`src/rtl/nasti_wr_sched_if.sv`:
```
// ---------------------------------------------------------------------------
// nasti_wr_sched_if
// Control-side bundle between the write scheduler of an N-to-1 NASTI mux and
// its surroundings (upstream AW request lines, downstream handshakes, and the
// select/enable lines that steer the write datapath mux).
//
// Parameters: PORTS (upstream ports), ID_WIDTH (AXI ID width).
// Signals:
//   req_valid[PORTS]          per-port aw_valid
//   req_id[PORTS*ID_WIDTH]    per-port aw_id, port p at [p*ID_WIDTH +: ID_WIDTH]
//   req_qos[PORTS*4]          per-port aw_qos
//   aw_ready, w_fire, w_last  downstream AW/W handshake status
//   b_valid, b_ready, b_id    downstream B channel / selected port's b_ready
//   sel, aw_en, w_en          datapath mux controls for AW/W
//   b_port, b_hit             B routing result
//   full                      outstanding-write table full
// Modports: master = the scheduler, slave = the environment driving it.
// ---------------------------------------------------------------------------
interface nasti_wr_sched_if #(
    parameter int PORTS    = 8,
    parameter int ID_WIDTH = 1
);
    localparam int SEL_W = $clog2(PORTS);

    logic [PORTS-1:0]          req_valid;
    logic [PORTS*ID_WIDTH-1:0] req_id;
    logic [PORTS*4-1:0]        req_qos;
    logic                      aw_ready;
    logic                      w_fire;
    logic                      w_last;
    logic                      b_valid;
    logic                      b_ready;
    logic [ID_WIDTH-1:0]       b_id;
    logic [SEL_W-1:0]          sel;
    logic                      aw_en;
    logic                      w_en;
    logic [SEL_W-1:0]          b_port;
    logic                      b_hit;
    logic                      full;

    modport master (
        input  req_valid, req_id, req_qos, aw_ready, w_fire, w_last,
               b_valid, b_ready, b_id,
        output sel, aw_en, w_en, b_port, b_hit, full
    );

    modport slave (
        output req_valid, req_id, req_qos, aw_ready, w_fire, w_last,
               b_valid, b_ready, b_id,
        input  sel, aw_en, w_en, b_port, b_hit, full
    );
endinterface

```
`src/rtl/nasti_wr_sched.sv`:
```
// ---------------------------------------------------------------------------
// nasti_wr_sched
// Write-path controller for an N-to-1 NASTI multiplexer. Round-robin AW
// arbitration, grant held through the W burst, an ID/port table of
// outstanding writes used to steer B responses and to block grants that
// would reorder responses of one ID across two ports. Carries no datapath.
//
// Ports:
//   clk  clock
//   rst  asynchronous reset, active-high
//   bus  nasti_wr_sched_if.master (requests, handshakes, mux controls)
//
// Optional feature: define NASTI_WR_SCHED_QOS_EN to restrict arbitration to
// the eligible ports with the highest req_qos (round-robin among ties).
// Without it req_qos is ignored.
// ---------------------------------------------------------------------------
module nasti_wr_sched #(
    parameter int PORTS     = 8,
    parameter int W_MAX     = 2,
    parameter int ID_WIDTH  = 1,
    parameter int LITE_MODE = 0
) (
    input  logic             clk,
    input  logic             rst,
    nasti_wr_sched_if.master bus
);
    localparam int SEL_W = $clog2(PORTS);

    typedef enum logic [1:0] {IDLE, ADDR, DATA} state_t;

    state_t              state_q, state_d;
    logic [SEL_W-1:0]    sel_q, sel_d;
    logic [SEL_W-1:0]    rr_ptr_q, rr_ptr_d;
    logic [W_MAX-1:0]    valid_q, valid_d;
    logic [ID_WIDTH-1:0] ent_id_q   [W_MAX];
    logic [ID_WIDTH-1:0] ent_id_d   [W_MAX];
    logic [SEL_W-1:0]    ent_port_q [W_MAX];
    logic [SEL_W-1:0]    ent_port_d [W_MAX];

    logic                full;
    logic [PORTS-1:0]    hazard;
    logic [PORTS-1:0]    eligible;
    logic [PORTS-1:0]    cand;
    logic [SEL_W:0]      pick;
    logic [W_MAX-1:0]    rec_oh;
    logic [W_MAX-1:0]    ret_oh;
    logic                rec_en;
    logic                aw_en;
    logic                w_en;
    logic                b_hit;
    logic [SEL_W-1:0]    b_port;
    logic [ID_WIDTH-1:0] sel_id;

    // First set bit of cand at or after ptr, wrapping at PORTS.
    // Returns {found, index}.
    function automatic logic [SEL_W:0] rr_pick(input logic [PORTS-1:0] c,
                                               input logic [SEL_W-1:0] ptr);
        logic [SEL_W:0] res;
        int             p;
        res = '0;
        for (int k = PORTS - 1; k >= 0; k--) begin
            p = (int'(ptr) + k) % PORTS;
            if (c[SEL_W'(p)]) res = {1'b1, SEL_W'(p)};
        end
        return res;
    endfunction

    assign full = &valid_q;

    // A port is blocked while its ID is outstanding from a different port.
    always_comb begin
        hazard = '0;
        for (int p = 0; p < PORTS; p++) begin
            for (int e = 0; e < W_MAX; e++) begin
                if (valid_q[e] &&
                    ent_id_q[e] == bus.req_id[p*ID_WIDTH +: ID_WIDTH] &&
                    ent_port_q[e] != SEL_W'(p))
                    hazard[p] = 1'b1;
            end
        end
        eligible = bus.req_valid & ~hazard & {PORTS{~full}};
    end

`ifdef NASTI_WR_SCHED_QOS_EN
    logic [3:0] qos_max;
    always_comb begin
        qos_max = '0;
        for (int p = 0; p < PORTS; p++) begin
            if (eligible[p] && bus.req_qos[p*4 +: 4] > qos_max)
                qos_max = bus.req_qos[p*4 +: 4];
        end
        for (int p = 0; p < PORTS; p++)
            cand[p] = eligible[p] && (bus.req_qos[p*4 +: 4] == qos_max);
    end
`else
    logic unused_qos;
    assign unused_qos = ^bus.req_qos;
    assign cand       = eligible;
`endif

    // Record slot comes from pre-cycle valid bits, so a slot retired in the
    // same cycle is never reused until the following cycle.
    always_comb begin
        rec_oh = '0;
        for (int e = W_MAX - 1; e >= 0; e--) begin
            if (!valid_q[e]) begin
                rec_oh    = '0;
                rec_oh[e] = 1'b1;
            end
        end
    end

    // B match: lowest-index valid entry with the returning ID.
    always_comb begin
        ret_oh = '0;
        b_port = '0;
        for (int e = W_MAX - 1; e >= 0; e--) begin
            if (bus.b_valid && valid_q[e] && ent_id_q[e] == bus.b_id) begin
                ret_oh    = '0;
                ret_oh[e] = 1'b1;
                b_port    = ent_port_q[e];
            end
        end
        b_hit = |ret_oh;
    end

    assign sel_id = bus.req_id[sel_q*ID_WIDTH +: ID_WIDTH];

    always_comb begin
        state_d  = state_q;
        sel_d    = sel_q;
        rr_ptr_d = rr_ptr_q;
        rec_en   = 1'b0;
        aw_en    = 1'b0;
        w_en     = 1'b0;
        pick     = rr_pick(cand, rr_ptr_q);
        case (state_q)
            IDLE: begin
                if (pick[SEL_W]) begin
                    sel_d    = pick[SEL_W-1:0];
                    rr_ptr_d = (pick[SEL_W-1:0] == SEL_W'(PORTS - 1)) ?
                               '0 : pick[SEL_W-1:0] + SEL_W'(1);
                    state_d  = ADDR;
                end
            end
            ADDR: begin
                aw_en = 1'b1;
                if (bus.req_valid[sel_q] && bus.aw_ready) begin
                    rec_en  = |rec_oh;
                    state_d = DATA;
                end else if (!bus.req_valid[sel_q]) begin
                    // aw_valid withdrawn before the handshake: drop the grant.
                    state_d = IDLE;
                end
            end
            DATA: begin
                w_en = 1'b1;
                if (bus.w_fire && (bus.w_last || LITE_MODE != 0))
                    state_d = IDLE;
            end
            default: state_d = IDLE;
        endcase
    end

    always_comb begin
        valid_d    = valid_q;
        ent_id_d   = ent_id_q;
        ent_port_d = ent_port_q;
        if (bus.b_valid && bus.b_ready && b_hit)
            valid_d = valid_d & ~ret_oh;
        if (rec_en) begin
            valid_d = valid_d | rec_oh;
            for (int e = 0; e < W_MAX; e++) begin
                if (rec_oh[e]) begin
                    ent_id_d[e]   = sel_id;
                    ent_port_d[e] = sel_q;
                end
            end
        end
    end

    always_ff @(posedge clk or posedge rst) begin
        if (rst) begin
            state_q  <= IDLE;
            sel_q    <= '0;
            rr_ptr_q <= '0;
            valid_q  <= '0;
        end else begin
            state_q  <= state_d;
            sel_q    <= sel_d;
            rr_ptr_q <= rr_ptr_d;
            valid_q  <= valid_d;
        end
    end

    // Entry payload is qualified by valid_q, so it needs no reset.
    always_ff @(posedge clk) begin
        ent_id_q   <= ent_id_d;
        ent_port_q <= ent_port_d;
    end

    assign bus.sel    = sel_q;
    assign bus.aw_en  = aw_en;
    assign bus.w_en   = w_en;
    assign bus.b_port = b_port;
    assign bus.b_hit  = b_hit;
    assign bus.full   = full;
endmodule

```
`src/flat_wrapper.sv`:
```
// flat-port wrapper written by rule: the top's interface ports become plain ports
module nasti_wr_sched_flat 
#(
    parameter int PORTS     = 8,
    parameter int W_MAX     = 2,
    parameter int ID_WIDTH  = 1,
    parameter int LITE_MODE = 0
)
  (clk, rst, bus_req_valid, bus_req_id, bus_req_qos, bus_aw_ready, bus_w_fire, bus_w_last, bus_b_valid, bus_b_ready, bus_b_id, bus_sel, bus_aw_en, bus_w_en, bus_b_port, bus_b_hit, bus_full);
  nasti_wr_sched_if #(.PORTS(PORTS), .ID_WIDTH(ID_WIDTH)) bus_i ();
  input  logic clk;
  input  logic rst;
  input wire logic [$bits(bus_i.req_valid)-1:0] bus_req_valid;
  input wire logic [$bits(bus_i.req_id)-1:0] bus_req_id;
  input wire logic [$bits(bus_i.req_qos)-1:0] bus_req_qos;
  input wire logic [$bits(bus_i.aw_ready)-1:0] bus_aw_ready;
  input wire logic [$bits(bus_i.w_fire)-1:0] bus_w_fire;
  input wire logic [$bits(bus_i.w_last)-1:0] bus_w_last;
  input wire logic [$bits(bus_i.b_valid)-1:0] bus_b_valid;
  input wire logic [$bits(bus_i.b_ready)-1:0] bus_b_ready;
  input wire logic [$bits(bus_i.b_id)-1:0] bus_b_id;
  output wire logic [$bits(bus_i.sel)-1:0] bus_sel;
  output wire logic [$bits(bus_i.aw_en)-1:0] bus_aw_en;
  output wire logic [$bits(bus_i.w_en)-1:0] bus_w_en;
  output wire logic [$bits(bus_i.b_port)-1:0] bus_b_port;
  output wire logic [$bits(bus_i.b_hit)-1:0] bus_b_hit;
  output wire logic [$bits(bus_i.full)-1:0] bus_full;
  assign bus_i.req_valid = bus_req_valid;
  assign bus_i.req_id = bus_req_id;
  assign bus_i.req_qos = bus_req_qos;
  assign bus_i.aw_ready = bus_aw_ready;
  assign bus_i.w_fire = bus_w_fire;
  assign bus_i.w_last = bus_w_last;
  assign bus_i.b_valid = bus_b_valid;
  assign bus_i.b_ready = bus_b_ready;
  assign bus_i.b_id = bus_b_id;
  assign bus_sel = bus_i.sel;
  assign bus_aw_en = bus_i.aw_en;
  assign bus_w_en = bus_i.w_en;
  assign bus_b_port = bus_i.b_port;
  assign bus_b_hit = bus_i.b_hit;
  assign bus_full = bus_i.full;
  nasti_wr_sched #(.PORTS(PORTS), .W_MAX(W_MAX), .ID_WIDTH(ID_WIDTH), .LITE_MODE(LITE_MODE)) u_core (.clk(clk), .rst(rst), .bus(bus_i));
endmodule
```
`config.mk`:
```
export PLATFORM = ihp-sg13g2
export DESIGN_NAME = nasti_wr_sched_flat
export DESIGN_NICKNAME = d
export VERILOG_FILES = /design/src/rtl/nasti_wr_sched_if.sv /design/src/rtl/nasti_wr_sched.sv /design/src/flat_wrapper.sv
export SDC_FILE = /design/constraint.sdc
export NUM_CORES = 1
export LEC_CHECK = 0
export BUFFER_PORTS_ARGS = -buffer_cell sg13g2_buf_2
export CAP_MARGIN = 10
export CORE_ASPECT_RATIO = 0.75
export CORE_UTILIZATION = 57
export DETAILED_ROUTE_END_ITERATION = 16
export MAX_ROUTING_LAYER = Metal4
export PLACE_DENSITY = 0.85
export RECOVER_POWER = 25
export SLEW_MARGIN = 20
export SYNTH_ARGS = -nofsm -noshare
export SYNTH_HDL_FRONTEND = slang
export SYNTH_SLANG_ARGS = --single-unit
```
`constraint.sdc`:
```
create_clock -name clk -period 2.4 [get_ports clk]
set_clock_uncertainty 0.15 [all_clocks]
set_input_delay 0.24 -clock clk [delete_from_list [all_inputs] [get_ports clk]]
set_output_delay 0.24 -clock clk [all_outputs]
set_load 0.03 [all_outputs]
```
`ihp-sg13g2_excerpts/config.mk`:
```
# Excerpt of ihp-sg13g2/config.mk
# The design's config.mk overrides what is set with ?=.
export DONT_USE_CELLS += \
sg13g2_lgcp_1 \
sg13g2_sighold \
sg13g2_slgcp_1 \
sg13g2_dfrbp_2
export IO_PLACER_V ?= Metal2
export IO_PLACER_H ?= Metal3
export MIN_ROUTING_LAYER    ?= Metal2
export MAX_ROUTING_LAYER    ?= Metal5
```
`ihp-sg13g2_excerpts/tech.lef`:
```
# Excerpt of ihp-sg13g2/lef/sg13g2_tech.lef
LAYER Metal2
  TYPE ROUTING ;
  DIRECTION VERTICAL ;
  PITCH 0.48 ;
  WIDTH 0.20 ;
END Metal2
LAYER Metal3
  TYPE ROUTING ;
  DIRECTION HORIZONTAL ;
  PITCH 0.42 ;
  WIDTH 0.20 ;
END Metal3
LAYER Metal4
  TYPE ROUTING ;
  DIRECTION VERTICAL ;
  PITCH 0.48 ;
  WIDTH 0.20 ;
END Metal4
LAYER Metal5
  TYPE ROUTING ;
  DIRECTION HORIZONTAL ;
  PITCH 0.42 ;
  WIDTH 0.20 ;
END Metal5
# Excerpt of ihp-sg13g2/lef/sg13g2_stdcell.lef
SITE CoreSite
  CLASS CORE ;
  SIZE 0.48 BY 3.78 ;
END CoreSite
```
`ihp-sg13g2_excerpts/setRC.tcl`:
```
# Excerpt of ihp-sg13g2/setRC.tcl
# Resistance in kohm and capacitance in pF, per um of wire. Final timing uses extracted values instead.
set_layer_rc -layer Metal2 -resistance 2.53519E-03 -capacitance 1.69121E-04
set_layer_rc -layer Metal3 -resistance 1.54329E-03 -capacitance 1.82832E-04
set_layer_rc -layer Metal4 -resistance 6.31424E-04 -capacitance 1.66454E-04
set_layer_rc -layer Metal5 -resistance 6.84051E-04 -capacitance 8.57431E-05
set_wire_rc -signal -resistance 2.07259E-03 -capacitance 1.73072E-04
set_wire_rc -clock -resistance 2.48603E-03 -capacitance 1.44812E-04
```
`ihp-sg13g2_excerpts/cells.lib`:
```
/* Parts of the Liberty data used for synthesis and timing (excerpt, values as in the source).
   Cells: for some kinds of gate, the type with the most total area after synthesis of run 1. It
   also covers part of the worst setup path after layout of run 1. Delay tables are given for some
   arcs of that path, cut to the rows and columns near its slews and loads. Of an arc's conditions,
   only those that set its delay on the path are kept. The other tables are samples, cut to their
   first index points. Other cells, attributes and tables are omitted. */
/* ihp-sg13g2/lib/sg13g2_stdcell_typ_1p20V_25C.lib */
library (sg13g2_stdcell_typ_1p20V_25C) {
  delay_model : table_lookup;
  capacitive_load_unit (1,pf);
  leakage_power_unit : "1pW";
  time_unit : "1ns";
  voltage_unit : "1V";
  nom_temperature : 25;
  nom_voltage : 1.2;
  operating_conditions (sg13g2_stdcell_typ_1p20V_25C) {
    process : 1;
    temperature : 25;
    voltage : 1.2;
  }
  power_lut_template (POWER_7x7ds1) {
    variable_1 : input_transition_time;
    variable_2 : total_output_net_capacitance;
  }
  lu_table_template (TIMING_DELAY_7x7ds1) {
    variable_1 : input_net_transition;
    variable_2 : total_output_net_capacitance;
  }
  power_lut_template (passive_POWER_7x1ds1) {
    variable_1 : input_transition_time;
  }
  cell (sg13g2_a221oi_1) {
    area : 14.5152;
    cell_leakage_power : 157.856;
    pin (Y) {
      direction : "output";
      function : "!((A1*A2)+(B1*B2)+C1)";
      internal_power () {
        related_pin : "C1";
        rise_power (POWER_7x7ds1) {
          index_1 ("0.0186, 0.0966, 0.174");
          index_2 ("0.001, 0.0234");
          values ( \
            "0.00379407, 0.00411218", \
            "0.0036482, 0.00386888", \
            "0.00378523, 0.00387392" \
          );
        }
      }
    }
    pin (A1) {
      direction : "input";
      capacitance : 0.00296655;
      rise_capacitance : 0.00294125;
      fall_capacitance : 0.00299185;
    }
    pin (A2) {
      direction : "input";
      capacitance : 0.00300247;
      rise_capacitance : 0.00305076;
      fall_capacitance : 0.00295419;
    }
    pin (B1) {
      direction : "input";
      capacitance : 0.00292453;
      rise_capacitance : 0.00291621;
      fall_capacitance : 0.00293285;
    }
    pin (B2) {
      direction : "input";
      capacitance : 0.00302059;
      rise_capacitance : 0.00308525;
      fall_capacitance : 0.00295594;
    }
    pin (C1) {
      direction : "input";
      capacitance : 0.0028559;
      rise_capacitance : 0.00293337;
      fall_capacitance : 0.00277843;
    }
  }
  cell (sg13g2_a22oi_1) {
    area : 10.8486;
    pin (Y) {
      direction : "output";
      function : "!((A1*A2)+(B1*B2))";
      timing () {
        related_pin : "A2";
        timing_sense : negative_unate;
        timing_type : combinational;
        when : "(A1 * B1)";
        cell_rise (TIMING_DELAY_7x7ds1) {
          index_1 ("0.0966, 0.174, 0.3294");
          index_2 ("0.001, 0.0234");
          values ( \
            "0.0914372, 0.225951", \
            "0.110246, 0.254308", \
            "0.135567, 0.304329" \
          );
        }
      }
    }
    pin (A1) {
      direction : "input";
      capacitance : 0.00310361;
      rise_capacitance : 0.00308057;
      fall_capacitance : 0.00312665;
    }
    pin (A2) {
      direction : "input";
      capacitance : 0.00309569;
      rise_capacitance : 0.00314706;
      fall_capacitance : 0.00304433;
    }
    pin (B1) {
      direction : "input";
      capacitance : 0.00303787;
      rise_capacitance : 0.00317505;
      fall_capacitance : 0.0029007;
    }
    pin (B2) {
      direction : "input";
      capacitance : 0.00301539;
      rise_capacitance : 0.00307879;
      fall_capacitance : 0.002952;
    }
  }
  cell (sg13g2_buf_1) {
    area : 7.2576;
    pin (X) {
      direction : "output";
      function : "A";
      timing () {
        related_pin : "A";
        timing_sense : positive_unate;
        timing_type : combinational;
        cell_fall (TIMING_DELAY_7x7ds1) {
          index_1 ("0.0186, 0.0966");
          index_2 ("0.001, 0.0234, 0.039");
          values ( \
            "0.0526983, 0.107891, 0.142774", \
            "0.0854813, 0.142136, 0.177085" \
          );
        }
      }
    }
    pin (A) {
      direction : "input";
      capacitance : 0.00226339;
      rise_capacitance : 0.00229273;
      fall_capacitance : 0.00223405;
    }
  }
  cell (sg13g2_dfrbpq_1) {
    area : 48.9888;
    cell_leakage_power : 510.516;
    pin (Q) {
      direction : "output";
      function : "IQ";
    }
    pin (CLK) {
      direction : "input";
      capacitance : 0.00276968;
      rise_capacitance : 0.00296935;
      fall_capacitance : 0.00253673;
      internal_power () {
        rise_power (passive_POWER_7x1ds1) {
          index_1 ("0.0186, 0.0966, 0.174");
          values ( \
            "0.0110468, 0.0106605, 0.0106869" \
          );
        }
      }
    }
    pin (D) {
      direction : "input";
      capacitance : 0.00141962;
      rise_capacitance : 0.00140953;
      fall_capacitance : 0.00142972;
    }
    pin (RESET_B) {
      direction : "input";
      capacitance : 0.00508666;
      rise_capacitance : 0.00509659;
      fall_capacitance : 0.00507838;
    }
    ff (IQ,IQN) {
      clear : "RESET_B'";
      clocked_on : "CLK";
      next_state : "D";
    }
  }
  cell (sg13g2_mux4_1) {
    area : 38.1024;
    cell_leakage_power : 464.975;
    pin (X) {
      direction : "output";
      function : "(A0*(!S0*!S1))+(A1*(S0*!S1))+(A2*(!S0*S1))+(A3*(S0*S1))";
    }
    pin (A0) {
      direction : "input";
      capacitance : 0.0027824;
      rise_capacitance : 0.00282588;
      fall_capacitance : 0.00273892;
    }
    pin (A1) {
      direction : "input";
      capacitance : 0.00275974;
      rise_capacitance : 0.00280055;
      fall_capacitance : 0.00271894;
    }
    pin (A2) {
      direction : "input";
      capacitance : 0.00278105;
      rise_capacitance : 0.0028228;
      fall_capacitance : 0.0027393;
    }
    pin (A3) {
      direction : "input";
      capacitance : 0.00284281;
      rise_capacitance : 0.00288339;
      fall_capacitance : 0.00280222;
    }
    pin (S0) {
      direction : "input";
      capacitance : 0.00824878;
      rise_capacitance : 0.00983066;
      fall_capacitance : 0.0066669;
    }
    pin (S1) {
      direction : "input";
      capacitance : 0.00501805;
      rise_capacitance : 0.0050733;
      fall_capacitance : 0.0049628;
    }
  }
  cell (sg13g2_nand2_1) {
    area : 7.2576;
    cell_leakage_power : 81.2456;
    pin (Y) {
      direction : "output";
      function : "!(A*B)";
      timing () {
        related_pin : "A";
        timing_sense : negative_unate;
        timing_type : combinational;
        cell_fall (TIMING_DELAY_7x7ds1) {
          index_1 ("0.0966, 0.174, 0.3294");
          index_2 ("0.001, 0.0234");
          values ( \
            "0.0529312, 0.165599", \
            "0.0657727, 0.201198", \
            "0.083334, 0.257155" \
          );
        }
      }
    }
    pin (A) {
      direction : "input";
      capacitance : 0.00288593;
      rise_capacitance : 0.00292764;
      fall_capacitance : 0.00284422;
    }
    pin (B) {
      direction : "input";
      capacitance : 0.00297812;
      rise_capacitance : 0.00309603;
      fall_capacitance : 0.0028602;
    }
  }
  cell (sg13g2_nor3_1) {
    area : 9.072;
    pin (Y) {
      direction : "output";
      function : "!(A+B+C)";
      timing () {
        related_pin : "B";
        timing_sense : negative_unate;
        timing_type : combinational;
        cell_fall (TIMING_DELAY_7x7ds1) {
          index_1 ("0.174, 0.3294");
          index_2 ("0.001, 0.0234");
          values ( \
            "0.071386, 0.158705", \
            "0.0924749, 0.211859" \
          );
        }
      }
    }
    pin (A) {
      direction : "input";
      capacitance : 0.00301098;
      rise_capacitance : 0.00297013;
      fall_capacitance : 0.00305182;
    }
    pin (B) {
      direction : "input";
      capacitance : 0.00302226;
      rise_capacitance : 0.00301265;
      fall_capacitance : 0.00303188;
    }
    pin (C) {
      direction : "input";
      capacitance : 0.00289876;
      rise_capacitance : 0.00297618;
      fall_capacitance : 0.00282134;
    }
  }
  cell (sg13g2_o21ai_1) {
    area : 9.072;
    cell_leakage_power : 126.64;
    pin (Y) {
      direction : "output";
      function : "!((A1+A2)*B1)";
      timing () {
        related_pin : "A2";
        timing_sense : negative_unate;
        timing_type : combinational;
        cell_rise (TIMING_DELAY_7x7ds1) {
          index_1 ("0.0186, 0.0966");
          index_2 ("0.001, 0.0234, 0.039");
          values ( \
            "0.0584838, 0.216364, 0.323736", \
            "0.0878974, 0.251992, 0.359716" \
          );
        }
      }
    }
    pin (A1) {
      direction : "input";
      capacitance : 0.00337155;
      rise_capacitance : 0.00346418;
      fall_capacitance : 0.00327892;
    }
    pin (A2) {
      direction : "input";
      capacitance : 0.0033406;
      rise_capacitance : 0.00352754;
      fall_capacitance : 0.00315366;
    }
    pin (B1) {
      direction : "input";
      capacitance : 0.00320963;
      rise_capacitance : 0.00329962;
      fall_capacitance : 0.00311964;
    }
  }
  cell (sg13g2_xor2_1) {
    area : 14.5152;
    pin (X) {
      direction : "output";
      function : "(A^B)";
      timing () {
        related_pin : "B";
        timing_sense : positive_unate;
        timing_type : combinational;
        when : "!A";
        cell_fall (TIMING_DELAY_7x7ds1) {
          index_1 ("0.0186, 0.0966, 0.174");
          index_2 ("0.001, 0.0234");
          values ( \
            "0.0809645, 0.141876", \
            "0.112178, 0.174534", \
            "0.133433, 0.197358" \
          );
        }
      }
    }
    pin (A) {
      direction : "input";
      capacitance : 0.00574527;
      rise_capacitance : 0.00581365;
      fall_capacitance : 0.00567688;
    }
    pin (B) {
      direction : "input";
      capacitance : 0.00513561;
      rise_capacitance : 0.00521677;
      fall_capacitance : 0.00505445;
    }
  }
}
```
[Word level (Yosys, flattened, before mapping)]
Index checks and enable logic that the tools add are counted.
Storage, ports and cells
  bits in registers: 18
  input port bits: 56
  word-level logic and storage cells: 189
Operators by class
  add/sub/neg operators: 8
  $lt $le $gt $ge: 9
  equal/unequal tests: 38
  shift operators: 1
  muxes and demuxes: 68
  bitwise gates (word level): 7
  reduce and logical (&&, ||, !) cells: 50
Operator list (number)
  $logic_and 1x1->1: 40
  $lt 3x5->1 const B: 8
  $mux 1: 37
  $mux 4: 8
  $bmux 1 s3: 9
  $ne 3x3->1 const B: 9
  $mux 2: 10
  $eq 1x1->1: 18
  $and 8x8->8: 2
  $add 3x3->3 const B: 4
  $ne 3x2->1 const B: 4
  $mux 3: 3
  $not 8->8: 1
  $reduce_and 2->1: 4
  $shiftx 8x4->1: 1
  $add 3x1->3 const B: 2
  $add 3x2->3 const B: 2
  $ne 3x1->1 const B: 2
  $pmux 2 s3: 1
  $reduce_bool 3->1: 2
  $lt 3x4->1 const B: 1
  $ne 2x1->1 const B: 2
  $reduce_or 2->1: 2
  $eq 3x3->1 const B: 1
  other kinds (8): 8

[Logic depth before layout (Yosys ltp)]
Gate-level depths: netlist of run 1.
  depth in word-level cells: 21
  depth in mapped cells: 13

[Worst setup path before layout of run 1]
No wires, ideal clock.
  path type: flip-flop to flip-flop
  start point: register u_core.ent_id_q[1] in the netlist's numbering
  end point: register u_core.sel_q[1] (netlist: u_core.bus.sel[1])
  library setup time: 0.124 ns
  data arrival time: 1.623 ns
  path slack: 0.503 ns
  stages on the path, launching flop included: 13
  path buffers: 2
  period minus slack after synthesis: 1.897 ns
  cell sequence: dfrbpq_1 buf_16 xor2_1 a221oi_1 nor2_1 mux4_1 nand2_1 mux2_2 nand2_1 nor3_1 or3_1 buf_8 mux2_2
On the way
  cells in the longest elaborated chain, start to end: 20
Ends and longest elaborated chain
  start: declaration: line nasti_wr_sched.sv:35  | logic [ID_WIDTH-1:0] ent_id_q [W_MAX];
  start signal: assignment: line nasti_wr_sched.sv:198  | ent_id_q <= ent_id_d;
  $eq 1x1->1: line nasti_wr_sched.sv:76  | ent_id_q[e] == bus.req_id[p*ID_WIDTH +: ID_WIDTH] &&
  $logic_and 1x1->1: line nasti_wr_sched.sv:75  | if (valid_q[e] &&
  $logic_and 1x1->1: line nasti_wr_sched.sv:76
  $mux 1 (2 in series): line nasti_wr_sched.sv:75
  $not 8->8 *: line nasti_wr_sched.sv:81  | eligible = bus.req_valid & ~hazard & {PORTS{~full}};
  $and 8x8->8 * (2 in series): line nasti_wr_sched.sv:81
  $bmux 1 s3: line nasti_wr_sched.sv:63  | if (c[SEL_W'(p)]) res = {1'b1, SEL_W'(p)};
  $mux 1 (not written as such) (2 in series): line nasti_wr_sched.sv:63
  $mux 4 (7 in series): line nasti_wr_sched.sv:63
  $mux 4 *: line nasti_wr_sched.sv:63
  $reduce_and 2->1 (no source line)
  end signal: assignment: line nasti_wr_sched.sv:190  | sel_q <= sel_d;
  end: declaration: line nasti_wr_sched.sv:32  | logic [SEL_W-1:0] sel_q, sel_d;
Mark *: on every way between the ends. The rest lies on a longest branch, timed or not. The select of a mux whose other input is x is not followed.
A chain may end at the register's enable or synchronous reset.

[Final worst setup path of run 1]
  start point: register u_core.ent_id_q[0] in the netlist's numbering
  end point: register u_core.rr_ptr_q[1]
On the way
  cells in the longest elaborated chain, start to end: 20
Ends and longest elaborated chain
  $eq 1x1->1: line nasti_wr_sched.sv:76
  $logic_and 1x1->1: line nasti_wr_sched.sv:75
  $logic_and 1x1->1: line nasti_wr_sched.sv:76
  $mux 1: line nasti_wr_sched.sv:75
  $not 8->8 *: line nasti_wr_sched.sv:81
  $and 8x8->8 * (2 in series): line nasti_wr_sched.sv:81
  $bmux 1 s3: line nasti_wr_sched.sv:63
  $mux 1 (not written as such) (2 in series): line nasti_wr_sched.sv:63
  $mux 4 (7 in series): line nasti_wr_sched.sv:63
  $mux 4 *: line nasti_wr_sched.sv:63
  $add 3x1->3 / $eq 3x3->1 (equally long branches): line nasti_wr_sched.sv:142, nasti_wr_sched.sv:141
  $mux 3: line nasti_wr_sched.sv:141  | rr_ptr_d = (pick[SEL_W-1:0] == SEL_W'(PORTS - 1)) ?
  end signal: assignment: line nasti_wr_sched.sv:191  | rr_ptr_q <= rr_ptr_d;
  end: declaration: line nasti_wr_sched.sv:33  | logic [SEL_W-1:0] rr_ptr_q, rr_ptr_d;
Marks and branches as above.

[Cells and area after synthesis of run 1, for the excerpt's cell types]
Cells by type
  dfrbpq_1: number 18, total area 881.8 um^2
  a221oi_1: number 21, total area 304.8 um^2
  o21ai_1: number 27, total area 244.9 um^2
  nand2_1: number 32, total area 232.2 um^2
  mux4_1: number 6, total area 228.6 um^2
  nor3_1: number 20, total area 181.4 um^2
  xor2_1: number 10, total area 145.2 um^2
  a22oi_1: number 11, total area 119.3 um^2
  buf_1: number 8, total area 58.1 um^2
  types not in the excerpt (26): number 170, total area 1892.4 um^2
  total: number 323, total area 4288.8 um^2

[Cell delays on the worst setup path of the routed design of run 1]
With extracted wires. A load is pins plus wire; the timer also models wire resistance, so a delay can differ from the table's value at that load.
Start of the path
  path type: flip-flop to flip-flop
  launch clock arrival: 0.1898 ns
Arcs
  dfrbpq_1: arc CLK to Q, edges rise to fall, input wire delay 0.0000 ns, input transition 0.0436 ns, load capacitance 0.0077 pF, arc delay 0.1826 ns, arrival at the output 0.3724 ns
  buf_1: arc A to X, edges fall to fall, input wire delay 0.0001 ns, input transition 0.0326 ns, load capacitance 0.0289 pF, arc delay 0.1263 ns, arrival at the output 0.4988 ns
  or2_1: arc B to X, edges fall to fall, input wire delay 0.0002 ns, input transition 0.0953 ns, load capacitance 0.0035 pF, arc delay 0.1247 ns, arrival at the output 0.6236 ns
  a221oi_1: arc B1 to Y, edges fall to rise, input wire delay 0.0000 ns, input transition 0.0302 ns, load capacitance 0.0172 pF, arc delay 0.2446 ns, arrival at the output 0.8682 ns
  nor3_1: arc B to Y, edges rise to fall, input wire delay 0.0003 ns, input transition 0.2709 ns, load capacitance 0.0107 pF, arc delay 0.1311 ns, arrival at the output 0.9996 ns
  o21ai_1: arc A2 to Y, edges fall to rise, input wire delay 0.0001 ns, input transition 0.0887 ns, load capacitance 0.0200 pF, arc delay 0.2232 ns, arrival at the output 1.2229 ns
  nand2_1: arc A to Y, edges rise to fall, input wire delay 0.0004 ns, input transition 0.2265 ns, load capacitance 0.0211 pF, arc delay 0.2044 ns, arrival at the output 1.4278 ns
  a22oi_1: arc A2 to Y, edges fall to rise, input wire delay 0.0003 ns, input transition 0.1726 ns, load capacitance 0.0040 pF, arc delay 0.1292 ns, arrival at the output 1.5572 ns
  o21ai_1: arc B1 to Y, edges rise to fall, input wire delay 0.0000 ns, input transition 0.0786 ns, load capacitance 0.0052 pF, arc delay 0.0672 ns, arrival at the output 1.6244 ns
  a221oi_1: arc A2 to Y, edges fall to rise, input wire delay 0.0001 ns, input transition 0.0546 ns, load capacitance 0.0127 pF, arc delay 0.2370 ns, arrival at the output 1.8615 ns
  nor2_1: arc B to Y, edges rise to fall, input wire delay 0.0002 ns, input transition 0.2181 ns, load capacitance 0.0106 pF, arc delay 0.1058 ns, arrival at the output 1.9675 ns
  xor2_1: arc B to X, edges fall to fall, input wire delay 0.0000 ns, input transition 0.0757 ns, load capacitance 0.0056 pF, arc delay 0.1164 ns, arrival at the output 2.0840 ns
  o21ai_1: arc A2 to Y, edges fall to rise, input wire delay 0.0001 ns, input transition 0.0678 ns, load capacitance 0.0024 pF, arc delay 0.0868 ns, arrival at the output 2.1708 ns
End of the path
  data arrival time: 2.1709 ns
  data required time: 2.3134 ns
  path slack: 0.1425 ns

==> results.md, run 1 <==
## Global route
* 0 — antenna violations before repair
* 0 — grt ovf
* 12.7% — Overall Global Routing Usage
* 15.8 mm — first-pass GRT wire length
* 9 — largest net degree at the start of global routing
* 2,559 — vias in the first global route

## Placement
* 8.21 mm — half-perimeter wire length of the detailed placement result
* 0.686 — RD Place Congestion
* 33 — total of buffers placed on input and output ports
* 371 — Inst Count DP

## Critical path
* 2.17 ns — CP Data Arrival Time
* flip-flop — critical path endpoint category
* 8 — critical path peak fanout
* 12 — worst reg2reg path depth
* 0.14 ns — slack of the worst reg-to-reg path
* flip-flop — crit path launch type
* reg -> reg — path type of the worst setup path
* 2.31 ns — Data required, critical path

## STA
* 0.0576 ns — final-layout worst hold slack
* 0 — pins over their fanout limit
* 2.26 ns — clock period minus final worst setup slack
* 0 — Setup Viol. Count Final
* 94.1% — crit share post-route
* 80.7% — tightest slew margin relative to the limit
* 0 — number of failing hold endpoints at the final stage
* 0.485 ns — Worst Max-Slew Pin Slew
* 0.443 GHz — achievable frequency
* 0 — final max-slew violation count

## Die
* 135 µm — Die Width
* 7170 µm² — core box area
* 59.8% — Starting Density
* 14,900 µm² — full die area
* 19 — placement row count
* 110 µm — Chip Height
* 66 — IO Pins
* 0 — Taps Inserted

## Synthesis
* 35 — number of unique standard cell types used by synthesis
* 1 — Yosys warning total
* 323 — Mapped Cells
* 18 — register bit total from synthesis
* 13.3 µm² — mean instance size in the synthesized netlist
* 20.6% — share of the yosys chip area belonging to registers
* sg13g2_dfrbpq_1 — Top FF cell, synth
* 4290 µm² — summed instance area of the synthesized netlist

## Clock network
* 0.19 ns — clock insertion delay at the later pin of the skew report
* built — clock tree from TritonCTS
* 0.04 ns — clock-pin slew on the worst setup and hold paths
* 5 — clock buffers created by TritonCTS
* 0 — hold bufs inserted after CTS
* sg13g2_buf_4 — master cell of the clock root buffer
* 2 — CTS Buffer Depth
* 18 — clock net sink count
* 2 — number of H-tree levels

## Min path
* 2 — worst hold path cell count
* in -> reg — min-delay worst type

## Routing
* 9.87 mm — Routed WL
* 6.91 — vias per std cell
* 0 — ANT nets after route
* 26.0 µm — average detailed-routed wire length per instance
* 192 — initial detailed-routing violation count
* 2,624 — count of vias placed by the detailed router
* 4 — iteration count of the initial detailed-routing pass
* 0 — DRC

## Cells and area
* 14.7% — fraction of final layout cells sized beyond drive strength 1
* 7.87% — synthesis-to-layout area growth
* sg13g2_buf_2 — most common library cell in the layout ignoring fill and taps
* 380 — Non-Filler Instances
* 436 — Layout Nets
* sg13g2_buf_2, sg13g2_nand2_1, sg13g2_o21ai_1, sg13g2_buf_1, sg13g2_a221oi_1 — highest-count cells in the layout ignoring fill and taps
* 0 — antenna cell count

## Status
* finished clean — run status

## Flow run
* 0 — max-cap check violation count

[cell type report]
type / count / area [µm²]
Tie cell: 8 / 58.1
Multi-Input combinational cell: 271 / 3010
Clock inverter: 2 / 10.9
Timing Repair Buffer: 61 / 508
Sequential cell: 18 / 884
Clock buffer: 5 / 72.6
Inverter: 15 / 85.3
Fill cell: 397 / 2540
[sequential cells by signal (all words and copies together), names as in the netlist]
name               cells
u_core.valid_q         2
u_core.ent_port_q      6
u_core.rr_ptr_q        3
u_core.bus.sel         3
u_core.state_q         2
u_core.ent_id_q        2
[repair_timing]
action	in CTS	in global routing
gates resized for setup	0	4
setup buffers	0	2
endpoints found under the setup margin	0	7
[cells in the mapped netlist (all sizes together), types with 2 or more instances]
| library cell | instances | area [µm²] |
|---|---|---|
| or2 | 10 | 90.7 |
| nand3b | 2 | 25.4 |
| mux4 | 6 | 229 |
| nor2b | 17 | 154 |
| dfrbpq | 18 | 882 |
| nor3 | 21 | 198 |
| and3 | 6 | 76.2 |
| nand3 | 12 | 109 |
| or4 | 4 | 58.1 |
| a21o | 5 | 63.5 |
| o21ai | 27 | 245 |
| xor2 | 10 | 145 |
| a21oi | 11 | 99.8 |
| nand2 | 34 | 254 |
| and2 | 20 | 181 |
| nand2b | 5 | 45.4 |
| or3 | 8 | 103 |
| a221oi | 21 | 305 |
| nor2 | 20 | 145 |
| xnor2 | 6 | 87.1 |
| buf | 18 | 316 |
| inv | 15 | 85.3 |
| a22oi | 11 | 119 |
| mux2 | 13 | 243 |
[per-stage QoR]
| step | instance area (µm²) | utilization (%) | setup slack, ns | TNS [ns] |
|---|---|---|---|---|
| finish | 4630 | 64.5 | 0.143 | 0 |
| global route | 4630 | 64.5 | -0.00591 | -0.00825 |
| CTS | 4600 | 64.2 | 0.103 | 0 |
| detailed placement | 4520 | 63.0 | 0.121 | 0 |
| global placement | 4520 | 63.0 | 0.164 | 0 |
| floorplan | 4340 | - | 0.503 | 0 |
[worst paths after layout]
kind                                    start                  to
setup / recovery           u_core.ent_id_q[0]  u_core.rr_ptr_q[1]
hold / removal                    bus_b_ready   u_core.valid_q[0]
setup reg to reg           u_core.ent_id_q[0]  u_core.rr_ptr_q[1]
hold reg to reg            u_core.rr_ptr_q[2]  u_core.rr_ptr_q[2]
min in group asynchronous                 rst   u_core.state_q[1]
max in group asynchronous                 rst  u_core.rr_ptr_q[0]
[logic make-up after synthesis]
kind of cell	synth area share, %
simple gates	34.1
compound gates	19.4
buf+inv	9.35
mux	11.0
flops	20.6
xor+xnor	5.42
other cells	0.169
[routing by layer]
metal	track usage [%]	wire length [µm]	vias to the layer above
Metal5	-	0	-
Metal4	0.0309	510	0
Metal3	16.5	4880	121
Metal2	20.6	4480	1210
Metal1	-	-	1293
[worst max-delay path, cell delays in order, from the launching register on]
cell and delay, ns:
sg13g2_dfrbpq_1 0.18, sg13g2_buf_1 0.13, sg13g2_or2_1 0.12, sg13g2_a221oi_1 0.24
sg13g2_nor3_1 0.13, sg13g2_o21ai_1 0.22, sg13g2_nand2_1 0.20, sg13g2_a22oi_1 0.13
sg13g2_o21ai_1 0.07, sg13g2_a221oi_1 0.24, sg13g2_nor2_1 0.11, sg13g2_xor2_1 0.12
sg13g2_o21ai_1 0.09
Power of run 1 is not shown: default switching activity piles up to over one toggle a cycle in this logic, so the estimate is an artifact.
==> run 2, diff against run 1 <==
--- a/config.mk
+++ b/config.mk
@@ -8,6 +8,7 @@
 export BUFFER_PORTS_ARGS = -buffer_cell sg13g2_buf_2
 export CAP_MARGIN = 10
 export CORE_ASPECT_RATIO = 0.75
+export CORE_MARGIN = 24
 export CORE_UTILIZATION = 57
 export DETAILED_ROUTE_END_ITERATION = 16
 export MAX_ROUTING_LAYER = Metal4
==> run 2 against run 1 <==
  * Flip-flop and latch count unchanged
  * Via count increased by 0.42%
  * Non-clock buffer count increased by 7
  * Setup slack got worse by 0.022 ns
  * Sequential share of layout area decreased by 0.42 points
  * Maximum frequency decreased by 0.97%
  * Utilization increased by 1.4 points
  * Design area increased by 2.2%
  * Routed wire length increased by 5.9%
  * Final cell count increased by 1.8%
  * Critical path type unchanged
  * Largest cell class unchanged
==> results.md, run 2 (synthesis results as in run 1) <==
## Die
* 0 — Taps Inserted, unchanged
* 59.8% — Starting Density, unchanged
* 148 µm — Die Width, +9.6%
* 7170 µm² — core box area, unchanged
* 18,200 µm² — full die area, +23%
* 19 — placement row count, unchanged
* 123 µm — Chip Height, +12%
* 66 — IO Pins, unchanged

## Critical path
* reg -> reg — path type of the worst setup path
* u_core.ent_id_q[0] — startpoint of the lowest-slack register-to-register path
* flip-flop — crit path launch type
* sg13g2_dfrbpq_1 — library cell contributing the largest single delay on the critical path
* 14 — worst reg2reg path depth, +2
* buf_1 > or2_1 > a221oi_1 > buf_2 > nor3_2 > o21ai_1 > a221oi_1 > nor3_2 > o21ai_1 > a221oi_1 > buf_1 > nor3_2 > xnor2_1 > o21ai_1 — cell-by-cell trace of the critical path
* flip-flop — critical path endpoint category
* 6 — critical path peak fanout, -2
* 0.12 ns — slack of the worst reg-to-reg path, -0.02 ns
* 2.31 ns — Data required, critical path, about the same
* 2.19 ns — CP Data Arrival Time, +0.02 ns
* u_core.rr_ptr_q[2] — worst reg2reg path endpoint
* 0.23 ns — biggest cell delay along the critical path, about the same

## STA
* 0 — number of failing hold endpoints at the final stage, unchanged
* 81.9% — tightest slew margin relative to the limit, +1.2 points
* 0 — Setup Viol. Count Final, unchanged
* 0.0491 ns — final-layout worst hold slack, -0.00847 ns
* 0.439 GHz — achievable frequency, -0.97%
* 0.455 ns — Worst Max-Slew Pin Slew, -0.0303 ns
* 0 — pins over their fanout limit, unchanged
* 95.0% — crit share post-route, +0.92 points
* 0 — final max-slew violation count, unchanged
* 2.28 ns — clock period minus final worst setup slack, +0.0222 ns
* 0 ns — Post-Route Setup TNS, unchanged

## Global route
* 16.1 mm — first-pass GRT wire length, +1.9%
* 9 — largest net degree at the start of global routing, unchanged
* 0 — grt ovf, unchanged
* 0 — antenna violations before repair, unchanged
* 2,574 — vias in the first global route, +0.59%
* 10.5% — Overall Global Routing Usage, -2.3 points

## Cells and area
* sg13g2_buf_2, sg13g2_nand2_1, sg13g2_buf_1, sg13g2_o21ai_1, sg13g2_a221oi_1 — highest-count cells in the layout ignoring fill and taps
* sg13g2_buf_2 — most common library cell in the layout ignoring fill and taps
* 0 — antenna cell count, unchanged
* 443 — Layout Nets, +1.6%
* 6 — number of flip-flops under the largest register name, unchanged
* u_core.ent_port_q — register with the highest flop count
* 10.3% — synthesis-to-layout area growth
* 397 — Filler cells, unchanged
* 387 — Non-Filler Instances, +1.8%
* 4730 µm² — design area, +2.2%
* 16.5% — fraction of final layout cells sized beyond drive strength 1, +1.8 points

## Routing
* 27.0 µm — average detailed-routed wire length per instance, +4.0%
* 0 — DRC, unchanged
* 6.81 — vias per std cell, -1.4%
* 10.5 mm — Routed WL, +5.9%
* 0 — ANT nets after route, unchanged
* 2,635 — count of vias placed by the detailed router, +0.42%
* 4 — iteration count of the initial detailed-routing pass, unchanged
* 182 — initial detailed-routing violation count, -5.2%

## Clock network
* 2 — number of H-tree levels, unchanged
* 2 — CTS Buffer Depth, unchanged
* 0.04 ns — clock-pin slew on the worst setup and hold paths, about the same
* sg13g2_buf_4 — master cell of the clock root buffer
* 18 — clock net sink count, unchanged
* built — clock tree from TritonCTS
* 0.19 ns — clock insertion delay at the later pin of the skew report, about the same
* 5 — clock buffers created by TritonCTS, unchanged
* 0 — hold bufs inserted after CTS, unchanged

## Placement
* 4540 µm² — placed standard-cell area, +0.40%
* 33 — total of buffers placed on input and output ports, unchanged
* 8.29 mm — half-perimeter wire length of the detailed placement result, +0.97%
* 0.692 — RD Place Congestion, +0.95%
* 372 — Inst Count DP, +0.27%

## Status
* finished clean — run status

## Min path
* in -> reg — min-delay worst type
* bus_b_ready — Hold Startpoint
* 2 — worst hold path cell count, unchanged
* u_core.valid_q[0] — worst hold path endpoint

## Flow run
* 0 — max-cap check violation count, unchanged

run 2: cell types whose count changed in the layout (fill, tap and decap cells not counted):
| cell | change |
|---|---|
| sg13g2_nor2_1 | -1 |
| sg13g2_buf_8 | +1 |
| sg13g2_nor2_2 | +1 |
| sg13g2_nor3_1 | -4 |
| sg13g2_buf_1 | +4 |
| sg13g2_buf_2 | +2 |
| sg13g2_nor3_2 | +4 |
run 2: layer usage:
metal,vias to the layer above,track usage [%],routed length (µm)
Metal5,-,-,0
Metal4,0,0.0739,560
Metal3,131,13.5,5100
Metal2,1199,17.0,4800
Metal1,1305,-,-
run 2: area by class of cell:
cell class / count / area [µm²] / share of cell area [%]
multi-input combinational: 271 / 3040 / 64.3
sequential: 18 / 884 / 18.7
timing repair buffer: 68 / 579 / 12.2
inverter: 15 / 85.3 / 1.80
clock buffer: 5 / 72.6 / 1.53
tie: 8 / 58.1 / 1.23
clock inverter: 2 / 10.9 / 0.230
run 2: how the worst max path moves through the flow:
stage / endpoint / startpoint / slack, ns / depth (start not counted)
global route: u_core.rr_ptr_q[2] / u_core.ent_id_q[0] / -0.001 / 14
detailed placement: u_core.rr_ptr_q[1] / u_core.ent_id_q[0] / 0.1 / 12
floorplan: u_core.bus.sel[1] / u_core.ent_id_q[1] / 0.50 / 12
finish: u_core.rr_ptr_q[2] / u_core.ent_id_q[0] / 0.12 / 14
CTS: u_core.rr_ptr_q[1] / u_core.ent_id_q[0] / 0.08 / 12
global placement: u_core.rr_ptr_q[2] / u_core.ent_id_q[1] / 0.17 / 13
run 2: stage by stage:
step	worst slack [ns]	utilization, %
3_3_place_gp	0.169	63.3
3_5_place_dp	0.0981	63.3
2_1_floorplan	0.503	-
6_report	0.120	66.0
4_1_cts	0.0765	64.4
5_1_grt	-0.00130	66.0
run 2: critical path, delay by kind of cell (launching register included):
kind	cells	cell delay, ns
AOI/OAI and AO/OA	6	0.90
xor gates and xnor gates	1	0.10
buffers and inverters	3	0.39
DFF	1	0.23
and+or+nand+nor	4	0.39
run 2: timing repair:
item                       CTS  global route
setup endpoints to repair    0             6
setup buffers                0             8
resized for setup            0            10
Power of run 2 is left out for the same reason.
==> run 3, diff against run 2 <==
--- a/config.mk
+++ b/config.mk
@@ -11,7 +11,6 @@
 export CORE_MARGIN = 24
 export CORE_UTILIZATION = 57
 export DETAILED_ROUTE_END_ITERATION = 16
-export MAX_ROUTING_LAYER = Metal4
 export PLACE_DENSITY = 0.85
 export RECOVER_POWER = 25
 export SLEW_MARGIN = 20
==> run 3 against run 2 <==
  * Maximum frequency up 0.87%
  * Setup slack better by 0.020 ns
  * Global-route usage down 2.9 points
  * Critical path depth unchanged
  * Highest routed layer is now Metal5
==> results.md, run 3 (synthesis results as in run 1) <==
## Critical path
* 0.14 ns — slack of the worst reg-to-reg path, +0.02 ns
* u_core.ent_id_q[0] — first element of the critical path
* sg13g2_dfrbpq_1 — library cell contributing the largest single delay on the critical path
* u_core.ent_id_q[0] — startpoint of the lowest-slack register-to-register path
* 14 — worst reg2reg path depth, unchanged
* 2.17 ns — CP Data Arrival Time, -0.02 ns
* 14 — depth of the critical timing path with buffers and inverters included, unchanged
* u_core.rr_ptr_q[2] — worst reg2reg path endpoint
* 6 — critical path peak fanout, unchanged
* compound AO/OA/AOI/OAI gates — cell class contributing the biggest share of worst-path delay
* 2.31 ns — Data required, critical path, about the same
* buf_1 > or2_1 > a221oi_1 > buf_2 > nor3_2 > o21ai_1 > a221oi_1 > nor3_2 > o21ai_1 > a221oi_1 > buf_1 > nor3_2 > xnor2_1 > o21ai_1 — cell-by-cell trace of the critical path
* 3 — buffer and inverter count on the worst path, unchanged
* flip-flop — critical path endpoint category
* 0.23 ns — biggest cell delay along the critical path, about the same
* flip-flop — crit path launch type
* reg -> reg — path type of the worst setup path

## Cells and area
* 884 µm² — flip-flop and latch area, unchanged
* 10.3% — synthesis-to-layout area growth, unchanged
* 443 — Layout Nets, unchanged
* 0 — antenna cell count, unchanged
* u_core.ent_port_q — register with the highest flop count
* 397 — Filler cells, unchanged
* 6 — number of flip-flops under the largest register name, unchanged
* 3040 µm² — area of the multi-input gates, unchanged
* 387 — Non-Filler Instances, unchanged
* 16.5% — fraction of final layout cells sized beyond drive strength 1, unchanged
* 4730 µm² — design area, unchanged
* 66.0% — Post-Route Utilization, unchanged
* sg13g2_buf_2 — most common library cell in the layout ignoring fill and taps
* sg13g2_buf_2, sg13g2_nand2_1, sg13g2_buf_1, sg13g2_o21ai_1, sg13g2_a221oi_1 — highest-count cells in the layout ignoring fill and taps

## Routing
* 6.86 — vias per std cell, +0.76%
* 26.9 µm — average detailed-routed wire length per instance, -0.35%
* 0 — DRC, unchanged
* 2,655 — count of vias placed by the detailed router, +0.76%
* 5 — iteration count of the initial detailed-routing pass, +1
* 177 — initial detailed-routing violation count, -2.7%
* 10.4 mm — Routed WL, -0.35%
* 0 — ANT nets after route, unchanged

## Min path
* in -> reg — min-delay worst type
* u_core.valid_q[0] — worst hold path endpoint
* 2 — worst hold path cell count, unchanged
* bus_b_ready — Hold Startpoint

## Placement
* 4540 µm² — placed standard-cell area, unchanged
* 33 — total of buffers placed on input and output ports, unchanged
* 372 — Inst Count DP, unchanged
* 8.29 mm — half-perimeter wire length of the detailed placement result, unchanged
* 0.556 — RD Place Congestion, -20%

## STA
* 0.442 GHz — achievable frequency, +0.87%
* 0 — final max-slew violation count, unchanged
* 0.0484 ns — final-layout worst hold slack, -0.000702 ns
* 0 — number of failing hold endpoints at the final stage, unchanged
* 0 — pins over their fanout limit, unchanged
* 82.6% — tightest slew margin relative to the limit, +0.70 points
* 0 — Setup Viol. Count Final, unchanged
* 0.437 ns — Worst Max-Slew Pin Slew, -0.0175 ns
* 94.2% — crit share post-route, -0.82 points
* 2.26 ns — clock period minus final worst setup slack, -0.0197 ns

## Status
* finished clean — run status

## Global route
* 7.55% — Overall Global Routing Usage, -2.9 points
* 0 — antenna violations before repair, unchanged
* 2,581 — vias in the first global route, +0.27%
* 0 — grt ovf, unchanged
* 16.1 mm — first-pass GRT wire length, -0.27%
* 9 — largest net degree at the start of global routing, unchanged

## Die
* 148 µm — Die Width, unchanged
* 0 — Taps Inserted, unchanged
* 18,200 µm² — full die area, unchanged
* 123 µm — Chip Height, unchanged
* 19 — placement row count, unchanged
* 59.8% — Starting Density, unchanged
* 7170 µm² — core box area, unchanged
* 66 — IO Pins, unchanged

## Flow run
* 0 — max-cap check violation count, unchanged

## Clock network
* 5 — clock buffers created by TritonCTS, unchanged
* built — clock tree from TritonCTS
* 18 — clock net sink count, unchanged
* 2 — CTS Buffer Depth, unchanged
* 0.19 ns — clock insertion delay at the later pin of the skew report, about the same
* sg13g2_buf_4 — master cell of the clock root buffer
* 0.04 ns — clock-pin slew on the worst setup and hold paths, about the same
* 2 — number of H-tree levels, unchanged

==> run 3: worst max path at each step <==
stage                         end  slack, ns
2_1_floorplan   u_core.bus.sel[1]       0.50
3_3_place_gp   u_core.rr_ptr_q[2]       0.17
3_5_place_dp   u_core.rr_ptr_q[1]        0.1
4_1_cts        u_core.rr_ptr_q[1]       0.08
5_1_grt        u_core.rr_ptr_q[2]     -0.001
6_report       u_core.rr_ptr_q[2]       0.14
==> run 3: layout make-up <==
class	instances	area share, %
Multi-Input combinational cell	271	64.3
Sequential cell	18	18.7
Timing Repair Buffer	68	12.2
Inverter	15	1.80
Clock buffer	5	1.53
Tie cell	8	1.23
Clock inverter	2	0.230
==> run 3: per-layer routing <==
| metal | GRT usage [%] | wire, µm | up-vias |
|---|---|---|---|
| Metal2 | 16.9 | 4770 | 1213 |
| Metal3 | 13.4 | 5090 | 136 |
| Metal4 | 0.123 | 553 | 2 |
| Metal5 | 0 | 1 | - |
| Metal1 | - | - | 1304 |
==> run 3: metrics by stage <==
stage          TNS [ns]  worst slack [ns]
2_1_floorplan         0             0.503
3_3_place_gp          0             0.169
3_5_place_dp          0            0.0981
4_1_cts               0            0.0765
5_1_grt        -0.00141          -0.00141
6_report              0             0.140
==> run 3: worst reg2reg max path: cells and delay by family (launching register included) <==
kind	cells	stage delay [ns]
flops	1	0.23
compound gates	6	0.89
buf+inv	3	0.38
simple gates	4	0.38
xor+xnor	1	0.10
==> run 3: what timing repair did <==
action,in CTS,in global routing
hold buffers,0,0
endpoints found under the setup margin,0,6
resized for setup,0,10
setup buffers,0,8
Power of run 3 is left out for the same reason.
